File: src/rtl/instr_prefetch_unit.sv
// Instruction prefetch stage: streams sequential bytes from synchronous memory into a PC-tagged FIFO.
// Optional halt-opcode stop (8'h00) is compiled in when HALT_STOP_EN is defined.
module instr_prefetch_unit #(
  parameter int unsigned DEPTH = 4,
  parameter int unsigned AW    = 8,
  parameter int unsigned DW    = 8
) (
  input  logic          clk,
  input  logic          rst_n,
  input  logic          redirect,
  input  logic [AW-1:0] redirect_pc,
  output logic          mem_req,
  output logic [AW-1:0] mem_addr,
  input  logic [DW-1:0] mem_rdata,
  output logic          out_valid,
  output logic [DW-1:0] out_instr,
  output logic [AW-1:0] out_pc,
  input  logic          out_ready,
  output logic          halted
);

  localparam int unsigned PW = $clog2(DEPTH);

  typedef enum logic [1:0] {IDLE, RUN, HALT} state_t;

  state_t        state, state_next;
  logic [AW-1:0] fetch_pc, inflight_pc;
  logic          inflight;
  logic [PW-1:0] wr_ptr, rd_ptr;
  logic [PW:0]   count;
  logic [PW+1:0] occupancy;
  logic [AW-1:0] pc_mem    [DEPTH];
  logic [DW-1:0] instr_mem [DEPTH];
  logic          push, pop, flush, halt_hit;

  assign flush     = redirect && (state != IDLE);
  assign push      = inflight && !redirect && (state != HALT);
  assign pop       = out_valid && out_ready;
  assign occupancy = {1'b0, count} + {{(PW+1){1'b0}}, inflight};
  assign mem_addr  = fetch_pc;
  assign out_instr = instr_mem[rd_ptr];
  assign out_pc    = pc_mem[rd_ptr];

`ifdef HALT_STOP_EN
  assign halt_hit = push && (mem_rdata == '0);
`else
  assign halt_hit = 1'b0;
`endif

  always_ff @(posedge clk or negedge rst_n) begin
    if (!rst_n) state <= IDLE;
    else        state <= state_next;
  end

  always_comb begin
    state_next = state;
    unique case (state)
      IDLE:    state_next = RUN;
      RUN:     if (!redirect && halt_hit) state_next = HALT;
      HALT:    if (redirect) state_next = RUN;
      default: state_next = IDLE;
    endcase
  end

  // Pops in the same cycle are not credited, so a full FIFO blocks requests for one extra cycle.
  always_comb begin
    mem_req   = (state == RUN) && !redirect && (occupancy < (PW+2)'(DEPTH));
    out_valid = (count != '0) && !redirect;
`ifdef HALT_STOP_EN
    halted    = (state == HALT);
`else
    halted    = 1'b0;
`endif
  end

  always_ff @(posedge clk or negedge rst_n) begin
    if (!rst_n) begin
      fetch_pc    <= '0;
      inflight    <= 1'b0;
      inflight_pc <= '0;
      wr_ptr      <= '0;
      rd_ptr      <= '0;
      count       <= '0;
      for (int unsigned i = 0; i < DEPTH; i++) begin
        pc_mem[i]    <= '0;
        instr_mem[i] <= '0;
      end
    end else begin
      inflight <= mem_req;
      if (mem_req) begin
        fetch_pc    <= fetch_pc + AW'(1);
        inflight_pc <= fetch_pc;
      end
      if (flush) begin
        fetch_pc <= redirect_pc;
        wr_ptr   <= '0;
        rd_ptr   <= '0;
        count    <= '0;
      end else begin
        if (push) begin
          pc_mem[wr_ptr]    <= inflight_pc;
          instr_mem[wr_ptr] <= mem_rdata;
          wr_ptr            <= wr_ptr + PW'(1);
        end
        if (pop) rd_ptr <= rd_ptr + PW'(1);
        if (push && !pop)      count <= count + (PW+1)'(1);
        else if (!push && pop) count <= count - (PW+1)'(1);
      end
    end
  end

endmodule

File: config.mk
export PLATFORM = ihp-sg13g2
export DESIGN_NAME = instr_prefetch_unit
export DESIGN_NICKNAME = d
export VERILOG_FILES = /design/src/rtl/instr_prefetch_unit.sv
export SDC_FILE = /design/constraint.sdc
export NUM_CORES = 1
export LEC_CHECK = 0
export BUFFER_PORTS_ARGS = -buffer_cell sg13g2_buf_2
export CORE_AREA = 35 35 204 207
export DETAILED_ROUTE_END_ITERATION = 12
export DIE_AREA = 0 0 239 242
export PLACE_DENSITY = 0.48
export SYNTH_ARGS = -nofsm -noshare
export SYNTH_HDL_FRONTEND = slang
export SYNTH_SLANG_ARGS = --single-unit
File: constraint.sdc
create_clock -name clk -period 1.41 [get_ports clk]
set_clock_uncertainty 0.15 [all_clocks]
set_input_delay 0 -clock clk [delete_from_list [all_inputs] [get_ports clk]]
set_output_delay 0 -clock clk [all_outputs]
set_load 0.05 [all_outputs]
# Yosys cells after proc, flatten, opt, wreduce, memory -nomap -nowiden
# Index checks and enable logic that the tools add are counted.
# W data, S select, Z words.
# totals
reg_bits	90
latchBits	0
ram_bits	0
rom_bits	0
inputBits	20
memories	0
# op_classes
addsub	6
multipliers	0
div_mod_pow	0
n_lt_le_gt_ge	4
n_eq_ne	4
shift	0
mux	21
bitwise_logic	4
n_reduce_logical	22
# ops
cell	count
$bwmux W32	2
$mux W8	7
$bmux W8 S2	2
$demux W8 S2	1
$logic_and A1 B1 Y1	10
$mux W2	5
$mux W3	3
$add A8 B1 Y8 const B	1
$reduce_bool A2 Y1	4
$ge A3 B3 Y1 const B	2
$not A2 Y3	2
$pmux W2 S3	1
$reduce_bool A3 Y1	2
$add A2 B1 Y2 const B	2
$add A3 B1 Y4	1
$lt A4 B3 Y1 const B	1
$ne A2 B2 Y1 const B	2
$reduce_and A2 Y1	2
$add A3 B1 Y3 const B	1
$logic_not A1 Y1	3
$lt A3 B1 Y1 const B	1
$sub A3 B1 Y3 const B	1
$eq A2 B1 Y1 const B	1
$eq A2 B2 Y1 const B	1
other kinds (2)	3

# Depth between registers and ports, before layout
# Gate-level depths: netlist of the first run.
# logic_depth
ltp_word	8
depth_mapped	6
mapped_depth_nobuf	4

# Worst setup path before layout of the first run
# No wires, ideal clock.
# synth_path
kind	register -> register
from	register fetch_pc[0], in the netlist mem_addr[0]
to	register fetch_pc[6], in the netlist mem_addr[6]
setup_ps	122
t_arrival_ps	988
required_ps	1138
slack_ps	150
path_stages_with_launch	5
n_path_buf	0
synth_period_minus_slack_ps	1260
path_cell_list	dfrbpq_1 and4_1 nand4_1 nor2_1 mux2_1
# synth_between
elab_chain_cells	3
# synth_lines
item	line_no	source
start, declared	27	logic [AW-1:0] fetch_pc, inflight_pc;
start signal, assigned	91	fetch_pc <= fetch_pc + AW'(1);
start signal, assigned	95	fetch_pc <= redirect_pc;
$add A8 B1 Y8	91	
$mux W8	90	if (mem_req) begin
$mux W8	94	if (flush) begin
# Every way passes these cells. The select of a mux whose other input is x is not followed.
# A chain may end at the register's enable or synchronous reset.

# Worst setup path in the final report of the first run
# layout_path
from	register inflight
to	register instr_mem[1] (netlist name)
# layout_between
elab_chain_cells	3
# layout_lines
item	line_no	source
start, declared	28	logic inflight;
start signal, assigned	89	inflight <= mem_req;
$logic_and A1 B1 Y1 (2 in a row)	37	assign push = inflight && !redirect && (state != HALT);
$reduce_and A2 Y1 (no source line)	-	
end signal, assigned by index	102	instr_mem[wr_ptr] <= mem_rdata;
end, declared	33	logic [DW-1:0] instr_mem [DEPTH];
# Every way passes these cells.

==> flow_metrics.py, run 1 <==
metrics = {
    "status": {
        "status": "finished, violations left",
        "violations": "fanout limit",
    },
    "logic_synthesis": {
        "netlist_instances": 294,
        "ys_seq_elements": 89,
        "synth_most_common_cell": "dfrbpq_1",
        "synth_ff_type": "dfrbpq_1",
        "yosysTopAreaCell": "dfrbpq_1",
        "synth_common_cells": "89 x dfrbpq_1, 68 x mux2_1, 18 x nand2_1",
        "syn_area_per_cell_um2": 25.7,
        "seq_area_frac_synth_pct": 57.7,
        "synth_top_area_share_pct": 57.7,
        "yosysWarnings": 1,
        "ys_types": 35,
        "syn-cell-area_um2": 7560,
        "yosys-top-cells-area": "dfrbpq_1 58%, mux2_1 16%, mux4_1 8.1%",
        "synth_nets": 314,
    },
    "pwr": {
        "p_leak_nw": 1250,
        "power_mw": 9.73,
        "powerDensity_nw_per_um2": 1060,
        "ir_drop_v": 0.0166,
    },
    "placement": {
        "preCtsSetupSlack_ns": 0.101,
        "hpwl_um": 10400,
        "placed_area_um2": 8080,
        "portBuffers": 45,
        "place_congestion": 0.504,
    },
    "floorplanning": {
        "io-pin-count": 47,
        "die_w_um": 239,
        "row_count": 44,
        "initial_core_util_pct": 26.9,
        "die_h_um": 242,
        "die_area_um2": 57800,
        "core_um2": 28100,
        "taps": 0,
    },
    "layout": {
        "fillers": 1768,
        "nets": 424,
        "drive_above_1_share_pct": 22.2,
        "finalCoreUtilization_pct": 32.8,
        "stdcell_area_um2": 9210,
        "n_antenna_cell": 0,
        "area_growth_pct": 21.9,
    },
    "setup_path": {
        "timing.rr.end": "instr_mem[1]$_DFFE_PN0P_",
        "critical_path_class": "reg2reg",
        "ff2ff_path_depth": 4,
        "r2r_slack_ns": 0.11,
        "cp_max_fo": 6,
        "r2r-start": "inflight$_DFF_PN0_",
        "crit_path_start": "inflight$_DFF_PN0_",
        "start_kind": "register",
        "crit_arrival_ns": 1.32,
        "critPathCapture": "instr_mem[1]$_DFFE_PN0P_",
        "crit_required_ns": 1.44,
        "cp-end-kind": "register",
    },
    "worst_hold_path": {
        "hold_path.class": "in2reg",
        "hold_path.startpoint": "redirect_pc[0]",
    },
    "timing": {
        "finalSetupViolCount": 0,
        "fin_ws_ns": 0.113,
        "period_share_pct": 92.0,
        "rsz0062_at_grt": "no",
        "period_minus_slack_ns": 1.30,
        "drv_slew": 0,
        "max_freq_mhz": 771,
        "finalHoldViolations": 0,
        "setup-tns-final_ns": 0,
        "drv_fanout": 1,
        "relSlewSlack_pct": 89.3,
        "tightest_slew_ns": 0.267,
    },
    "clocking": {
        "h-tree-depth": 4,
        "cts_buffers": 17,
        "root_buffer": "buf_8",
        "clk_pin_slew_ns": 0.03,
        "cts_tree": "done",
        "cts_max_path_buffers": 2,
        "cts.sinks": 89,
        "clkLatencyLatePin_ns": 0.29,
    },
    "route": {
        "routed_wl_um": 13700,
        "viasPerCell": 6.39,
        "dr.pass1.iters": 4,
        "wire_per_inst_um": 33.4,
        "post-route-drc-count": 0,
        "ant_nets": 0,
        "first_iter_violations": 105,
        "vias": 2614,
    },
    "job": {
        "cap_violations": 0,
    },
    "grt": {
        "use_metal4_pct": 0,
        "grt_antenna_before_repair": 0,
        "grt_util_metal2_pct": 7.31,
        "grt_max_degree": 17,
        "grtUsageTotal_pct": 3.23,
        "grt_pass1_wl_um": 20900,
        "metal3_usage_pct": 5.75,
        "top_usage_layer": "Metal2",
        "grt_pass1_vias": 2919,
        "gr-total-overflow": 0,
    },
}
## cells by family (layout without fill, tap and decap cells)
family / Yosys count / in the layout / share of synthesized area, %
compound gates: 17 / 17 / 2.28
simple gates: 66 / 66 / 8.28
other cells: 2 / 2 / 0.192
xor+xnor: 8 / 8 / 1.54
flops: 89 / 89 / 57.7
buf+inv: 22 / 137 / 4.06
mux: 90 / 90 / 26.0
## metal layers
layer / up-vias / routed length [um]
Metal1: 1385 / -
Metal4: 0 / 62
Metal3: 14 / 6650
Metal2: 1215 / 6950
Metal5: - / 0
## sequential cells by signal, indices dropped and copies added, names as in the netlist
register     cells
wr_ptr           2
pc_mem          32
rd_ptr           2
inflight_pc      8
state            1
mem_addr         8
inflight         1
count            3
instr_mem       32
## where the power goes
part / switching (mW) / internal, mW / total [mW]
Clock: 0.764 / 1.71 / 2.48
Sequential: 0.341 / 4.51 / 4.85
Combinational: 1.23 / 1.17 / 2.40
Total: 2.34 / 7.39 / 9.73
## through the flow
step	std cells	hold WS (ns)
final	409	0.101
after global routing	409	0.0964
after CTS	407	0.0830
after detailed placement	364	0.0237
after global placement	364	0.0162
after floorplan	294	-0.0544
## worst max-delay path, stage by stage, from the launching register on
cell and delay (ns):
dfrbpq_1 0.27, nor2b_1 0.20, and3_1 0.21, buf_2 0.17, mux2_1 0.18
## placed cells by master (no fill, tap or decap), types with 6 or more instances in the layout
master / netlist / layout
buf_1: 6 / 28
buf_16: 1 / 16
buf_2: 4 / 53
buf_4: 0 / 6
dfrbpq_1: 89 / 87
dlygate4sd3_1: 0 / 19
inv_1: 4 / 11
mux2_1: 68 / 68
mux2_2: 6 / 6
mux4_1: 16 / 16
nand2_1: 18 / 18
nand3_1: 10 / 10
nor2_1: 6 / 6
o21ai_1: 12 / 12
## worst min-delay path by stage
| stage | to | cells past startpoint |
|---|---|---|
| floorplan | count[0]$_DFFE_PN0P_ | 0 |
| global placement | mem_addr[0]$_DFFE_PN0P_ | 3 |
| detailed placement | mem_addr[2]$_DFFE_PN0P_ | 3 |
| CTS | mem_addr[2]$_DFFE_PN0P_ | 4 |
| global route | mem_addr[0]$_DFFE_PN0P_ | 4 |
| finish | mem_addr[0]$_DFFE_PN0P_ | 4 |
## what timing repair did
| item | in CTS | in global routing |
|---|---|---|
| hold endpoints to repair | 61 | 0 |
| hold buffers | 19 | 0 |
| endpoints found under the setup margin | 9 | 15 |
| resized for setup | 2 | 4 |
| pin swaps | 0 | 1 |
| setup buffers | 0 | 2 |
## cell type report
cell class,count,area (um^2),area share [%]
clock buffer,17,749,8.13
clock inverter,7,38.1,0.414
inverter,5,39.9,0.433
multi-input combinational,181,2880,31.2
sequential,89,4360,47.4
tie,2,14.5,0.158
timing repair buffer,108,1130,12.3
Note: power is estimated with default switching activity, not from simulation.
==> run 2, diff against run 1 <==
GPL_ROUTABILITY_DRIVEN = 0   (was default)
PLACE_DENSITY = 0.43   (was 0.48)
==> flow_metrics.py, run 2 (same netlist as run 1, synthesis figures left out) <==
metrics = {
    "placement": {
        "portBuffers": 45,
        "placed_area_um2": 8070,
        "hpwl_um": 10800,
    },
    "setup_path": {
        "critPathMaxStageDelay_ns": 0.24,
        "r2r_slack_ns": 0.12,
        "critical_path_class": "reg2out",
        "crit_arrival_ns": 1.15,
        "start_kind": "register",
        "worstPathCellList": "and3_1, nor3_2, buf_2, buf_4",
        "cp_max_fo": 7,
        "ff2ff_path_depth": 5,
        "crit_required_ns": 1.26,
        "slowest_stage": "dfrbpq_1",
        "cp-end-kind": "output port",
    },
    "timing": {
        "period_share_pct": 91.9,
        "max_freq_mhz": 772,
        "finalHoldViolations": 0,
        "tightest_slew_ns": 0.323,
        "drv_fanout": 1,
        "period_minus_slack_ns": 1.30,
        "relSlewSlack_pct": 87.1,
        "setup-tns-final_ns": 0,
        "drv_slew": 0,
        "finalSetupViolCount": 0,
        "rsz0062_at_grt": "no",
    },
    "route": {
        "viasPerCell": 6.33,
        "ant_nets": 0,
        "wire_per_inst_um": 34.4,
        "first_iter_violations": 69,
        "wl_metal4_um": 43,
        "dr.pass1.iters": 4,
        "wl_metal3_um": 7330,
        "routed_wl_um": 14100,
        "wirelength_metal2_um": 6770,
        "post-route-drc-count": 0,
        "vias": 2600,
    },
    "layout": {
        "drive_above_1_share_pct": 21.9,
        "stdcell_area_um2": 9180,
        "nets": 426,
        "final_common_cell": "dfrbpq_1",
        "area_growth_pct": 21.4,
        "top_regs": "instr_mem: 32 flops, pc_mem: 32 flops",
        "final_cell_mix": "88 x dfrbpq_1, 68 x mux2_1, 58 x buf_2",
        "n_antenna_cell": 0,
    },
    "floorplanning": {
        "initial_core_util_pct": 26.9,
        "io-pin-count": 47,
        "die_w_um": 239,
        "die_h_um": 242,
        "die_area_um2": 57800,
        "core_um2": 28100,
        "taps": 0,
        "row_count": 44,
    },
    "pwr": {
        "ir_drop_v": 0.0118,
        "power_mw": 9.73,
        "p_leak_nw": 1250,
        "powerDensity_nw_per_um2": 1060,
    },
    "grt": {
        "gr-total-overflow": 0,
        "grtUsageTotal_pct": 3.35,
        "use_metal4_pct": 0,
        "grt_max_degree": 17,
        "grt_antenna_before_repair": 0,
        "top_usage_layer": "Metal2",
        "metal3_usage_pct": 6.34,
        "grt_util_metal2_pct": 7.11,
        "grt_pass1_vias": 2944,
        "grt_pass1_wl_um": 21500,
    },
    "clocking": {
        "clkLatencyLatePin_ns": 0.30,
        "cts_tree": "done",
        "cts_max_path_buffers": 2,
        "clk_pin_slew_ns": 0.03,
        "h-tree-depth": 4,
        "root_buffer": "buf_8",
        "cts.sinks": 89,
        "cts_setup_buffers": 0,
        "cts_buffers": 17,
    },
    "worst_hold_path": {
        "min_path_cells": 4,
        "hold_path.class": "in2reg",
    },
    "status": {
        "status": "finished, violations left",
        "violations": "fanout limit",
    },
    "job": {
        "cap_violations": 0,
    },
}
==> run 2: cell types whose count changed in the layout (fill, tap and decap cells not counted) <==
cell	before	now
buf_4	6	3
buf_8	3	1
dfrbpq_2	2	1
buf_1	28	30
buf_2	53	58
dfrbpq_1	87	88
==> run 2: layout make-up <==
type,instances,area [um^2]
Fill cell,1782,18900
Sequential cell,89,4360
Multi-Input combinational cell,181,2880
Timing Repair Buffer,110,1100
Clock buffer,17,749
Inverter,5,39.9
Clock inverter,7,38.1
Tie cell,2,14.5
==> run 2: stage by stage <==
| step | std cells | setup WS (ns) | util (%) | hold slack (ns) |
|---|---|---|---|---|
| floorplan | 294 | 0.150 | - | -0.0544 |
| global placement | 368 | 0.150 | 28.7 | 0.0135 |
| detailed placement | 368 | 0.145 | 28.7 | 0.0180 |
| CTS | 411 | 0.0623 | 32.6 | 0.0702 |
| global route | 411 | 0.0113 | 32.7 | 0.0765 |
| finish | 411 | 0.114 | 32.7 | 0.0919 |
==> run 2: worst max-delay path, delay by kind of cell (launching register included) <==
| family | cells | cell delay [ns] |
|---|---|---|
| and+or+nand+nor | 2 | 0.29 |
| DFF | 1 | 0.24 |
| buffers and inverters | 2 | 0.32 |
==> run 2: routing by layer <==
| metal | vias up | share of wire, % |
|---|---|---|
| Metal2 | 1201 | 48 |
| Metal5 | - | 0 |
| Metal3 | 8 | 52 |
| Metal1 | 1391 | - |
| Metal4 | 0 | 0.30 |
==> run 2: power breakdown <==
| part | internal (mW) | switching [mW] |
|---|---|---|
| registers | 4.51 | 0.358 |
| clock network | 1.71 | 0.792 |
| logic | 1.16 | 1.20 |
| total | 7.38 | 2.35 |
==> run 2: final timing paths <==
| kind | endpoint | start |
|---|---|---|
| max reg2reg | pc_mem[8]$_DFFE_PN0P_ | inflight$_DFF_PN0_ |
| min in group asynchronous | instr_mem[15]$_DFFE_PN0P_ | rst_n |
| max in group asynchronous | instr_mem[27]$_DFFE_PN0P_ | rst_n |
| min reg2reg | instr_mem[10]$_DFFE_PN0P_ | instr_mem[10]$_DFFE_PN0P_ |
| min | mem_addr[2]$_DFFE_PN0P_ | redirect_pc[2] |
| max | mem_req | inflight$_DFF_PN0_ |
==> run 2: what timing repair did <==
item | CTS | global route
gates resized for setup | 4 | 2
pin swaps | 0 | 0
hold buffers | 19 | 0
setup endpoints to repair | 11 | 1
endpoints found under the hold margin | 58 | 0
